[src/rtl/mux_arb_pipe.sv]
// NUM_IN-way valid/ready mux with explicit-select and round-robin modes,
// forwarding the granted beat through a single registered output stage.
module mux_arb_pipe #(
  parameter int WIDTH  = 32,
  parameter int NUM_IN = 4,
  parameter int SEL_W  = $clog2(NUM_IN)
) (
  input  logic                    Clk,
  input  logic                    Reset,
  input  logic [NUM_IN*WIDTH-1:0] In_data,
  input  logic [NUM_IN-1:0]       In_valid,
  output logic [NUM_IN-1:0]       In_ready,
  input  logic                    Mode,
  input  logic [SEL_W-1:0]        Sel,
  output logic [WIDTH-1:0]        Out_data,
  output logic                    Out_valid,
  output logic [SEL_W-1:0]        Out_src,
  input  logic                    Out_ready
);

  logic [WIDTH-1:0] r_out_data;
  logic             r_out_valid;
  logic [SEL_W-1:0] r_out_src;
  logic [SEL_W-1:0] r_rr_ptr;

  logic             w_load;
  logic             w_grant_valid;
  logic [SEL_W-1:0] w_grant_idx;
  logic [WIDTH-1:0] w_grant_data;

  // Channel k steps after base, wrapping past NUM_IN-1 back to 0.
  function automatic logic [SEL_W-1:0] rr_idx(input logic [SEL_W-1:0] base, input int k);
    int t;
    t = int'(base) + k;
    if (t >= NUM_IN) t = t - NUM_IN;
    return t[SEL_W-1:0];
  endfunction

  assign w_load = !r_out_valid || Out_ready;

  always_comb begin
    // NOTE: every always_comb output gets a default first so no path leaves it unassigned (no latch).
    w_grant_valid = 1'b0;
    w_grant_idx   = '0;
    if (!Mode) begin
      // Sel values outside 0..NUM_IN-1 never match, so they yield no grant.
      for (int i = 0; i < NUM_IN; i++) begin
        if (Sel == SEL_W'(i) && In_valid[i]) begin
          w_grant_valid = 1'b1;
          w_grant_idx   = SEL_W'(i);
        end
      end
    end else begin
      // Walk from farthest to nearest so the first valid after rr_ptr wins.
      for (int k = NUM_IN; k >= 1; k--) begin
        if (In_valid[rr_idx(r_rr_ptr, k)]) begin
          w_grant_valid = 1'b1;
          w_grant_idx   = rr_idx(r_rr_ptr, k);
        end
      end
    end
  end

  assign w_grant_data = In_data[w_grant_idx*WIDTH +: WIDTH];

  always_comb begin
    In_ready = '0;
    if (!Reset && w_load && w_grant_valid) In_ready[w_grant_idx] = 1'b1;
  end

  always_ff @(posedge Clk) begin
    // NOTE: sequential state uses non-blocking assignments so all registers update from pre-edge values.
    if (Reset) begin
      r_out_valid <= 1'b0;
      r_out_data  <= '0;
      r_out_src   <= '0;
      r_rr_ptr    <= SEL_W'(NUM_IN - 1);
    end else if (w_load) begin
      r_out_valid <= w_grant_valid;
      if (w_grant_valid) begin
        r_out_data <= w_grant_data;
        r_out_src  <= w_grant_idx;
        if (Mode) r_rr_ptr <= w_grant_idx;
      end
    end
  end

  assign Out_data  = r_out_data;
  assign Out_valid = r_out_valid;
  assign Out_src   = r_out_src;

endmodule

[config.mk]
export PLATFORM = ihp-sg13g2
export DESIGN_NAME = mux_arb_pipe
export DESIGN_NICKNAME = d
export VERILOG_FILES = /design/src/rtl/mux_arb_pipe.sv
export SDC_FILE = /design/constraint.sdc
export NUM_CORES = 1
export LEC_CHECK = 0
export BUFFER_PORTS_ARGS = -buffer_cell sg13g2_buf_4
export CAP_MARGIN = 20
export CORE_UTILIZATION = 25
export CTS_CLUSTER_DIAMETER = 80
export CTS_CLUSTER_SIZE = 6
export DETAILED_ROUTE_END_ITERATION = 10
export GPL_ROUTABILITY_DRIVEN = 0
export GPL_TIMING_DRIVEN = 0
export MAX_ROUTING_LAYER = Metal4
export PLACE_DENSITY = 0.52
export SYNTH_ARGS = -nofsm -noshare
export SYNTH_HDL_FRONTEND = slang
export SYNTH_SLANG_ARGS = --single-unit
[constraint.sdc]
create_clock -name Clk -period 1.15 [get_ports Clk]
set_input_delay 0.0575 -clock Clk [delete_from_list [all_inputs] [get_ports Clk]]
set_output_delay 0.0575 -clock Clk [all_outputs]
set_load 0.05 [all_outputs]
==> flow_metrics.env, run 1 <==
export IMPL_reg2reg_setup_slack_ps=-300
export IMPL_status="complete, but fails checks"
export IMPL_chipWidth_um=206.1
export IMPL_cpPeakStageDelay_ps=200
export IMPL_drtIter0Drc=310
export IMPL_maxSlewHeadroom=0.9093
export IMPL_fin_crit_sh=1.272
export IMPL_worstPathRequired_ps=1090
export IMPL_drtPass1Iterations=4
export IMPL_avgRoutedWirePerCell_um=32.33
export IMPL_clock_fmax_mhz=683.8
export IMPL_p_leak_uw=1.134
export IMPL_vdd_ir_drop_max_mv=8.456
export IMPL_numPortBuffers=174
export IMPL_combPwrFrac=0.428
export IMPL_path_cells="nand2b_1 > nand3_1 > a21o_2 > buf_8 > buf_16 > buf_16 > buf_16 > a21o_1 > nor3_2 > buf_8"
export IMPL_cts_root_buf="buf_8"
export IMPL_finalHoldViolations=0
export IMPL_rsz0062_at_grt="yes"
export IMPL_synthFlopType="dfrbpq_1"
export IMPL_htreeDepth=3
export IMPL_r2r_start="r_rr_ptr[0]"
export IMPL_syn_cell_area_sq_mm=0.007317
export IMPL_nets=989
export IMPL_post_route_util=0.4083
export IMPL_crit_path_end_kind="primary output"
export IMPL_rows=44
export IMPL_drc=0
export IMPL_final_common_cell="buf_4"
export IMPL_final_cell_mix="buf_4, nand2_1, and2_1"
export IMPL_dp_cells=822
export IMPL_clkSlewWorstSetupHoldPaths_ps=30
export IMPL_netlist_top_cells_area="dfrbpq_1, mux2_1, nand2_1"
export IMPL_tapCellCount=0
export IMPL_fin_cells=856
export IMPL_synth_seq_cells=37
export IMPL_crit_slowest_cell="dfrbpq_2"
export IMPL_violations="negative setup slack"
export IMPL_clockBufferDepth=2
export IMPL_cp_max_fo=5
export IMPL_cts_buffers=9
export IMPL_swShare=0.2917
export IMPL_fin_skew_ps=3.309
export IMPL_die_height_um=206.1
export IMPL_syn_to_final_growth_pct=58.14
export IMPL_fillCellCount=1869
export IMPL_hp_start="Reset"
export IMPL_cp_start_kind="flip-flop"
export IMPL_ys_warn_count=1
export IMPL_drive_gt1_frac=0.3119
export IMPL_ant_nets=0
export IMPL_timing_critical_path_buf_inv=5
export IMPL_p_per_area_mw_per_mm2=468.7
export IMPL_setup_ws_ps=-312.3
export IMPL_finalMaxSlewViolations=0
export IMPL_hold_path_class="primary input to flip-flop"
export IMPL_vias=4906
export IMPL_grtUsageTotal=0.1187
export IMPL_routed_wirelength_mm=27.67
export IMPL_p_clk_frac=0.198
export IMPL_grt_pass1_vias=5157
export IMPL_worst_endpoint_arrival_ps=1400
export IMPL_tightest_slew_ps=227.4
export IMPL_via_per_inst=5.731
export IMPL_grt_first_pass_wirelength_mm=39.75
export IMPL_internal_power_uw=3841
export IMPL_drv_cap=0
export IMPL_start_util=0.2582
export IMPL_drv_fanout=0
export IMPL_io_pins=177
export IMPL_setup_worst_path_start="r_rr_ptr[0]"
export IMPL_cp_top_family="buffers and inverters"
export IMPL_finalPower_uw=5424
export IMPL_hpwlAfterDp_mm=23.09
export IMPL_tritoncts="done"
export IMPL_place_ws_ps=-732.7
export IMPL_ys_seq_area_frac=0.2478
export IMPL_yosys_area_top_type="dfrbpq_1"
export IMPL_ys_types=26
export IMPL_fp_coreArea_sq_mm=0.02834
export IMPL_crit_path_frequent_cell="buf_16"
export IMPL_postSynthAreaPerCell_sq_um=12.88
export IMPL_antenna_cells=0
export IMPL_grt_overflow_total=0
export IMPL_worstSetupPathType="flip-flop to primary output"
export IMPL_die_area_sq_mm=0.04247
export IMPL_grt_max_degree=9
export IMPL_syn_inst=568
export IMPL_tns_ps=-9379
export IMPL_synth_top_area_share=0.2478
export IMPL_cts_sinks=37
export IMPL_setup_viol=38
export IMPL_period_needed_ps=1462
export IMPL_antenna_found_initial=0
export IMPL_clk_latency_ps=180
export IMPL_p_sw_uw=1582
export IMPL_seqPwrFrac=0.375
## per-stage QoR
step	cell area [sq um]	hold WS (ps)
4_1_cts	11500	107.3
3_3_place_gp	10150	299.7
3_5_place_dp	10470	307.8
6_report	11570	116.0
5_1_grt	11570	118.3
2_1_floorplan	7620	253.6
## sequential cells by signal, summed over array words and instances (netlist names)
| name | cells |
|---|---|
| Out_data | 32 |
| Out_src | 2 |
| Out_valid | 1 |
| r_rr_ptr | 2 |
## Yosys cell counts (2+ instances only)
cell and instances:
nand2_1 105, and2_1 67, a22oi_1 66, mux2_1 65, dfrbpq_1 37, nand3_1 37, a21o_1 35, inv_1 35
o21ai_1 35, buf_1 20, buf_2 17, buf_8 10, buf_4 6, nor3_1 6, nand2b_1 5, nor2_1 5
a21oi_1 3, nor2b_1 3, or2_1 3, a221oi_1 2
## per-layer routing
metal / global-route usage / share of wire / wire, um / up-vias
Metal5: - / 0 / 0 / -
Metal2: 0.2058 / 0.52 / 14400 / 2276
Metal4: 0.001465 / 0.021 / 589 / 0
Metal1: - / - / - / 2530
Metal3: 0.1422 / 0.46 / 12680 / 100
## final timing paths
check	to	depth (start not counted)
max	In_ready[0]	10
min	Out_valid	2
max reg2reg	Out_data[24]	12
min reg2reg	Out_data[19]	2
## area by class of cell
cell class              instances  area [sq um]  area share
clock inverters                 3         16.33    0.001411
multi-input cells             442          4719      0.4078
repair buffers                238          3567      0.3082
plain buffers                  51         754.8     0.06522
inverters                      35         190.5     0.01646
clock buffers                  13         241.3     0.02085
tie cells                      37         268.5     0.02320
flip-flops and latches         37          1814      0.1568
## cells by family (layout without fill, tap and decap cells)
family                 Yosys count  after routing  synth area share
AND/OR/NAND/NOR                235            235            0.2664
AO/OA/AOI/OAI                  141            141            0.2097
buffers and inverters           88            340            0.1111
multiplexers                    66             66            0.1640
flip-flops                      37             37            0.2478
other                            1             37         0.0009922
## power by group through the flow
stage | Clock, uW | Combinational (uW) | Sequential, uW
final | 1070 | 2320 | 2030
after global routing | 1160 | 2470 | 2040
after CTS | 1090 | 2300 | 2030
after detailed placement | 0 | 1960 | 2050
after global placement | 0 | 1860 | 2040
after floorplan | 0 | 891 | 2300
## what timing repair did
| action | CTS | global route |
|---|---|---|
| gates resized for setup | 91 | 12 |
| pin swaps | 37 | 18 |
| setup buffers | 17 | 5 |
| hold endpoints to repair | 0 | 0 |
| setup endpoints to repair | 40 | 41 |
| hold buffers | 0 | 0 |
## worst reg2reg max path, stage delays in order, from the launching register on
cell and delay [ps]:
dfrbpq_2 200, nand2b_1 80, nand3_1 100, a21o_2 180
buf_8 90, buf_16 70, buf_16 70, buf_16 70
buf_8 70, buf_16 70, mux2_1 130, o21ai_1 110
nand3_1 80
Power figures use the tool's default switching activity.
==> run 2: changes to the inputs <==
--- a/config.mk
+++ b/config.mk
@@ -5,8 +5,10 @@
 export SDC_FILE = /design/constraint.sdc
 export NUM_CORES = 1
 export LEC_CHECK = 0
+export ABC_CLOCK_PERIOD_IN_PS = 1150
 export BUFFER_PORTS_ARGS = -buffer_cell sg13g2_buf_4
 export CAP_MARGIN = 20
+export CORE_MARGIN = 35
 export CORE_UTILIZATION = 25
 export CTS_CLUSTER_DIAMETER = 80
 export CTS_CLUSTER_SIZE = 6
==> flow_metrics.env, run 2 (synthesized netlist as in run 1, its figures left out) <==
export IMPL_p_leak_uw=1.143
export IMPL_largest_register_ffs=32
export IMPL_tns_ps=-10300
export IMPL_cpPeakStageDelay_ps=190
export IMPL_worst_endpoint_arrival_ps=1420
export IMPL_start_util=0.2575
export IMPL_r2r_start="r_rr_ptr[0]"
export IMPL_die_height_um=241.1
export IMPL_worstPathRequired_ps=1090
export IMPL_maxSlewHeadroom=0.9126
export IMPL_drtPass1Iterations=4
export IMPL_status="complete, but fails checks"
export IMPL_path_depth=11
export IMPL_finalHoldViolations=0
export IMPL_die_area_sq_mm=0.05812
export IMPL_avgRoutedWirePerCell_um=35.53
export IMPL_grt_first_pass_wirelength_mm=42.72
export IMPL_seqCellArea_sq_mm=0.001814
export IMPL_cp_max_fo=8
export IMPL_ctsHoldBuffers=0
export IMPL_period_needed_ps=1476
export IMPL_dp_cells=822
export IMPL_htreeDepth=3
export IMPL_drv_fanout=0
export IMPL_tritoncts="done"
export IMPL_grt_overflow_total=0
export IMPL_nets=994
export IMPL_numPortBuffers=174
export IMPL_cts_root_buf="buf_8"
export IMPL_grt_max_degree=9
export IMPL_drv_cap=0
export IMPL_clk_latency_ps=190
export IMPL_violations="negative setup slack"
export IMPL_post_route_util=0.4111
export IMPL_ant_nets=0
export IMPL_fin_crit_sh=1.283
export IMPL_path_cells="buf_4 > mux2_2 > and2_1 > buf_1 > buf_2 > buf_2 > buf_2 > buf_2 > a21o_1 > nor3_2 > buf_8"
export IMPL_setup_ws_ps=-326.0
export IMPL_p_per_area_mw_per_mm2=468.3
export IMPL_drive_gt1_frac=0.3148
export IMPL_drc=0
export IMPL_rr_worst_depth=12
export IMPL_setup_worst_path_start="Sel[1]"
export IMPL_tightest_slew_ps=219.1
export IMPL_io_pins=177
export IMPL_fin_cells=861
export IMPL_crit_path_end_kind="primary output"
export IMPL_clkSlewWorstSetupHoldPaths_ps=30
export IMPL_rsz0062_at_grt="yes"
export IMPL_cts_sinks=37
export IMPL_place_ws_ps=-807.0
export IMPL_vdd_ir_drop_max_mv=11.04
export IMPL_vias=4877
export IMPL_grt_pass1_vias=5153
export IMPL_via_per_inst=5.664
export IMPL_postPlaceCellArea_sq_mm=0.01047
export IMPL_worstSetupPathType="primary input to primary output"
export IMPL_critPathCapture="In_ready[0]"
export IMPL_clockBufferDepth=2
export IMPL_syn_to_final_growth_pct=59.68
export IMPL_finalMaxSlewViolations=0
export IMPL_cp_top_family="buffers and inverters"
export IMPL_fp_coreArea_sq_mm=0.02842
export IMPL_fillCellCount=1831
export IMPL_hpwlAfterDp_mm=26.26
export IMPL_reg2reg_setup_slack_ps=-310
export IMPL_routed_wirelength_mm=30.59
export IMPL_cts_buffers=9
export IMPL_rows=44
export IMPL_tapCellCount=0
export IMPL_fin_skew_ps=3.124
export IMPL_drtIter0Drc=252
export IMPL_antenna_found_initial=0
export IMPL_multiInputGateArea_sq_mm=0.004739
export IMPL_chipWidth_um=241.1
export IMPL_final_cell_mix="buf_4, nand2_1, and2_1"
export IMPL_timing_critical_path_buf_inv=7
export IMPL_clock_fmax_mhz=677.5
export IMPL_final_common_cell="buf_4"
export IMPL_timing_rr_end="Out_data[21]"
export IMPL_hold_path_class="primary input to flip-flop"
export IMPL_setup_viol=38
export IMPL_grtUsageTotal=0.09408
export IMPL_final_area_sq_mm=0.01168
export IMPL_antenna_cells=0
export IMPL_crit_path_frequent_cell="buf_2"
export IMPL_crit_slowest_cell="mux2_2"
export IMPL_cp_start_kind="primary input"
-- run 2: changes by cell type in the layout (fill, tap and decap cells not counted), sizes merged --
cell,previous run,this run
buf,302,307
-- run 2: cell type report --
type	instances	share of cell area
sequential	37	0.1553
inverter	35	0.01630
tie	37	0.02298
buffer	50	0.06335
clock buffer	13	0.02065
clock inverter	3	0.001398
multi-input combinational	442	0.4056
timing repair buffer	244	0.3144
-- run 2: how the worst min path moves through the flow --
| stage | from | to | depth (start not counted) |
|---|---|---|---|
| 2_1_floorplan | Reset | Out_src[0] | 2 |
| 3_3_place_gp | Reset | Out_src[0] | 2 |
| 3_5_place_dp | Reset | Out_valid | 2 |
| 4_1_cts | Reset | Out_valid | 2 |
| 5_1_grt | Reset | Out_src[0] | 2 |
| 6_report | Reset | Out_src[0] | 2 |
-- run 2: power by group --
group / internal (uW) / total [uW] / switching (uW)
logic: 1290 / 2360 / 1070
registers: 1960 / 2030 / 67.1
clock network: 622 / 1080 / 454
total: 3880 / 5470 / 1600
-- run 2: worst reg2reg max path: stages (launching register included) --
cell and delay (ps):
dfrbpq_2 200, nand2b_1 90, nand3_1 80, a21o_2 170, buf_8 90, buf_16 70
buf_1 80, buf_8 80, buf_16 70, buf_16 80, mux2_1 120, o21ai_1 110
nand3_1 90
-- run 2: stage by stage --
stage               power (uW)  hold WS (ps)
floorplan                 3186         253.6
global placement          3921         300.1
detailed placement        4024         305.7
CTS                       5482         95.59
global route              5731         106.8
finish                    5472         122.7
-- run 2: what timing repair did --
item,4_1_cts,5_1_grt
setup buffers,22,8
resized for setup,93,25
endpoints found under the setup margin,40,40
pin swaps,36,46
-- run 2: metal layers --
metal | up-vias | routed length [um] | global-route usage
Metal5 | - | 0 | -
Metal4 | 0 | 568 | 0.001105
Metal3 | 107 | 14320 | 0.1153
Metal2 | 2235 | 15700 | 0.1605
Metal1 | 2535 | - | -
==> run 3: changes to the inputs <==
--- a/config.mk
+++ b/config.mk
@@ -17,6 +17,7 @@
 export GPL_TIMING_DRIVEN = 0
 export MAX_ROUTING_LAYER = Metal4
 export PLACE_DENSITY = 0.52
+export SKIP_CTS_REPAIR_TIMING = 1
 export SYNTH_ARGS = -nofsm -noshare
 export SYNTH_HDL_FRONTEND = slang
 export SYNTH_SLANG_ARGS = --single-unit
==> flow_metrics.env, run 3 (synthesized netlist as in run 1, its figures left out) <==
export IMPL_chipWidth_um=241.1
export IMPL_tns_ps=-9837
export IMPL_drtPass1Iterations=5
export IMPL_nets=989
export IMPL_setup_ws_ps=-349.1
export IMPL_clkSlewWorstSetupHoldPaths_ps=30
export IMPL_period_needed_ps=1499
export IMPL_drive_gt1_frac=0.2967
export IMPL_finalMaxSlewViolations=0
export IMPL_tapCellCount=0
export IMPL_violations="negative setup slack"
export IMPL_finalHoldViolations=0
export IMPL_setup_viol=38
export IMPL_cp_max_fo=8
export IMPL_antenna_found_initial=0
export IMPL_vias=4859
export IMPL_dp_cells=822
export IMPL_hold_path_class="primary input to flip-flop"
export IMPL_rows=44
export IMPL_fin_cells=856
export IMPL_ant_nets=0
export IMPL_grt_first_pass_wirelength_mm=42.11
export IMPL_fin_skew_ps=3.239
export IMPL_htreeDepth=3
export IMPL_final_cell_mix="buf_4, nand2_1, and2_1"
export IMPL_start_util=0.2575
export IMPL_clock_fmax_mhz=667.0
export IMPL_worstPathRequired_ps=1090
export IMPL_grt_max_degree=9
export IMPL_drtIter0Drc=228
export IMPL_cp_start_kind="primary input"
export IMPL_p_leak_uw=1.152
export IMPL_maxSlewHeadroom=0.9143
export IMPL_drv_fanout=0
export IMPL_hold_depth=2
export IMPL_fp_coreArea_sq_mm=0.02842
export IMPL_tritoncts="done"
export IMPL_grt_pass1_vias=5076
export IMPL_final_common_cell="buf_4"
export IMPL_io_pins=177
export IMPL_cts_buffers=9
export IMPL_drv_cap=0
export IMPL_cts_sinks=37
export IMPL_vdd_ir_drop_max_mv=22.27
export IMPL_syn_to_final_growth_pct=55.99
export IMPL_grtUsageTotal=0.09272
export IMPL_drc=0
export IMPL_rsz0062_at_grt="yes"
export IMPL_die_height_um=241.1
export IMPL_die_area_sq_mm=0.05812
export IMPL_routed_wirelength_mm=30.37
export IMPL_hpwlAfterDp_mm=26.26
export IMPL_crit_path_frequent_cell="buf_2"
export IMPL_fin_crit_sh=1.304
export IMPL_tightest_slew_ps=214.8
export IMPL_path_cells="buf_4 > mux2_2 > and2_1 > buf_1 > buf_2 > buf_2 > buf_1 > buf_2 > a21o_1 > nor3_2 > buf_8"
export IMPL_clk_latency_ps=190
export IMPL_largest_register_ffs=32
export IMPL_worstSetupPathType="primary input to primary output"
export IMPL_via_per_inst=5.676
export IMPL_cts_root_buf="buf_8"
export IMPL_p_per_area_mw_per_mm2=468.7
export IMPL_grt_overflow_total=0
export IMPL_clockBufferDepth=2
export IMPL_rr_worst_depth=12
export IMPL_avgRoutedWirePerCell_um=35.48
export IMPL_cpPeakStageDelay_ps=190
export IMPL_antenna_cells=0
export IMPL_crit_slowest_cell="mux2_2"
export IMPL_worst_endpoint_arrival_ps=1440
export IMPL_status="complete, but fails checks"
export IMPL_crit_path_end_kind="primary output"
export IMPL_numPortBuffers=174
## run 3: changes by cell type in the layout (fill, tap and decap cells not counted), sizes merged
cell	change
buf	-5
## run 3: where the power goes
group | internal, uW | switching [uW] | total, uW
Sequential | 1960 | 67.9 | 2030
Combinational | 1190 | 1050 | 2240
Clock | 622 | 459 | 1080
Total | 3780 | 1570 | 5350
## run 3: routing by layer
metal,global-route usage,vias up,wire length [um]
Metal5,-,-,0
Metal4,0.001620,0,832
Metal3,0.1143,133,14180
Metal2,0.1567,2202,15360
Metal1,-,2524,-
## run 3: critical path, delay by kind of cell
| family | cells | cell delay, ps |
|---|---|---|
| muxes | 1 | 190 |
| buffers and inverters | 7 | 820 |
| AOI/OAI and AO/OA | 1 | 160 |
| and+or+nand+nor | 2 | 210 |
## run 3: through the flow
stage / hold WS, ps / cell area, sq um / setup slack, ps / utilization / total power [uW]
2_1_floorplan: 253.6 / 7620 / -103.9 / - / 3186
3_3_place_gp: 300.1 / 10150 / -274.6 / 0.3570 / 3921
3_5_place_dp: 305.7 / 10470 / -807.0 / 0.3682 / 4024
4_1_cts: 95.62 / 10720 / -819.0 / 0.3773 / 5117
5_1_grt: 124.4 / 11410 / -460.7 / 0.4016 / 5611
6_report: 124.6 / 11410 / -349.1 / 0.4016 / 5350
## run 3: final timing paths
kind	start	endpoint	slack, ps
worst max-delay path	Sel[1]	In_ready[0]	-350
worst max register to register	r_rr_ptr[0]	Out_data[11]	-310
worst min register to register	Out_data[16]	Out_data[16]	320
worst min-delay path	Reset	Out_valid	120
## run 3: final cells by class
cell class	instances	area, sq um
Fill cell	1852	17010
Multi-Input combinational cell	442	4727
Timing Repair Buffer	238	3384
Sequential cell	37	1814
Buffer	51	772.9
Tie cell	37	268.5
Clock buffer	13	241.3
Inverter	35	190.5
Clock inverter	3	16.33
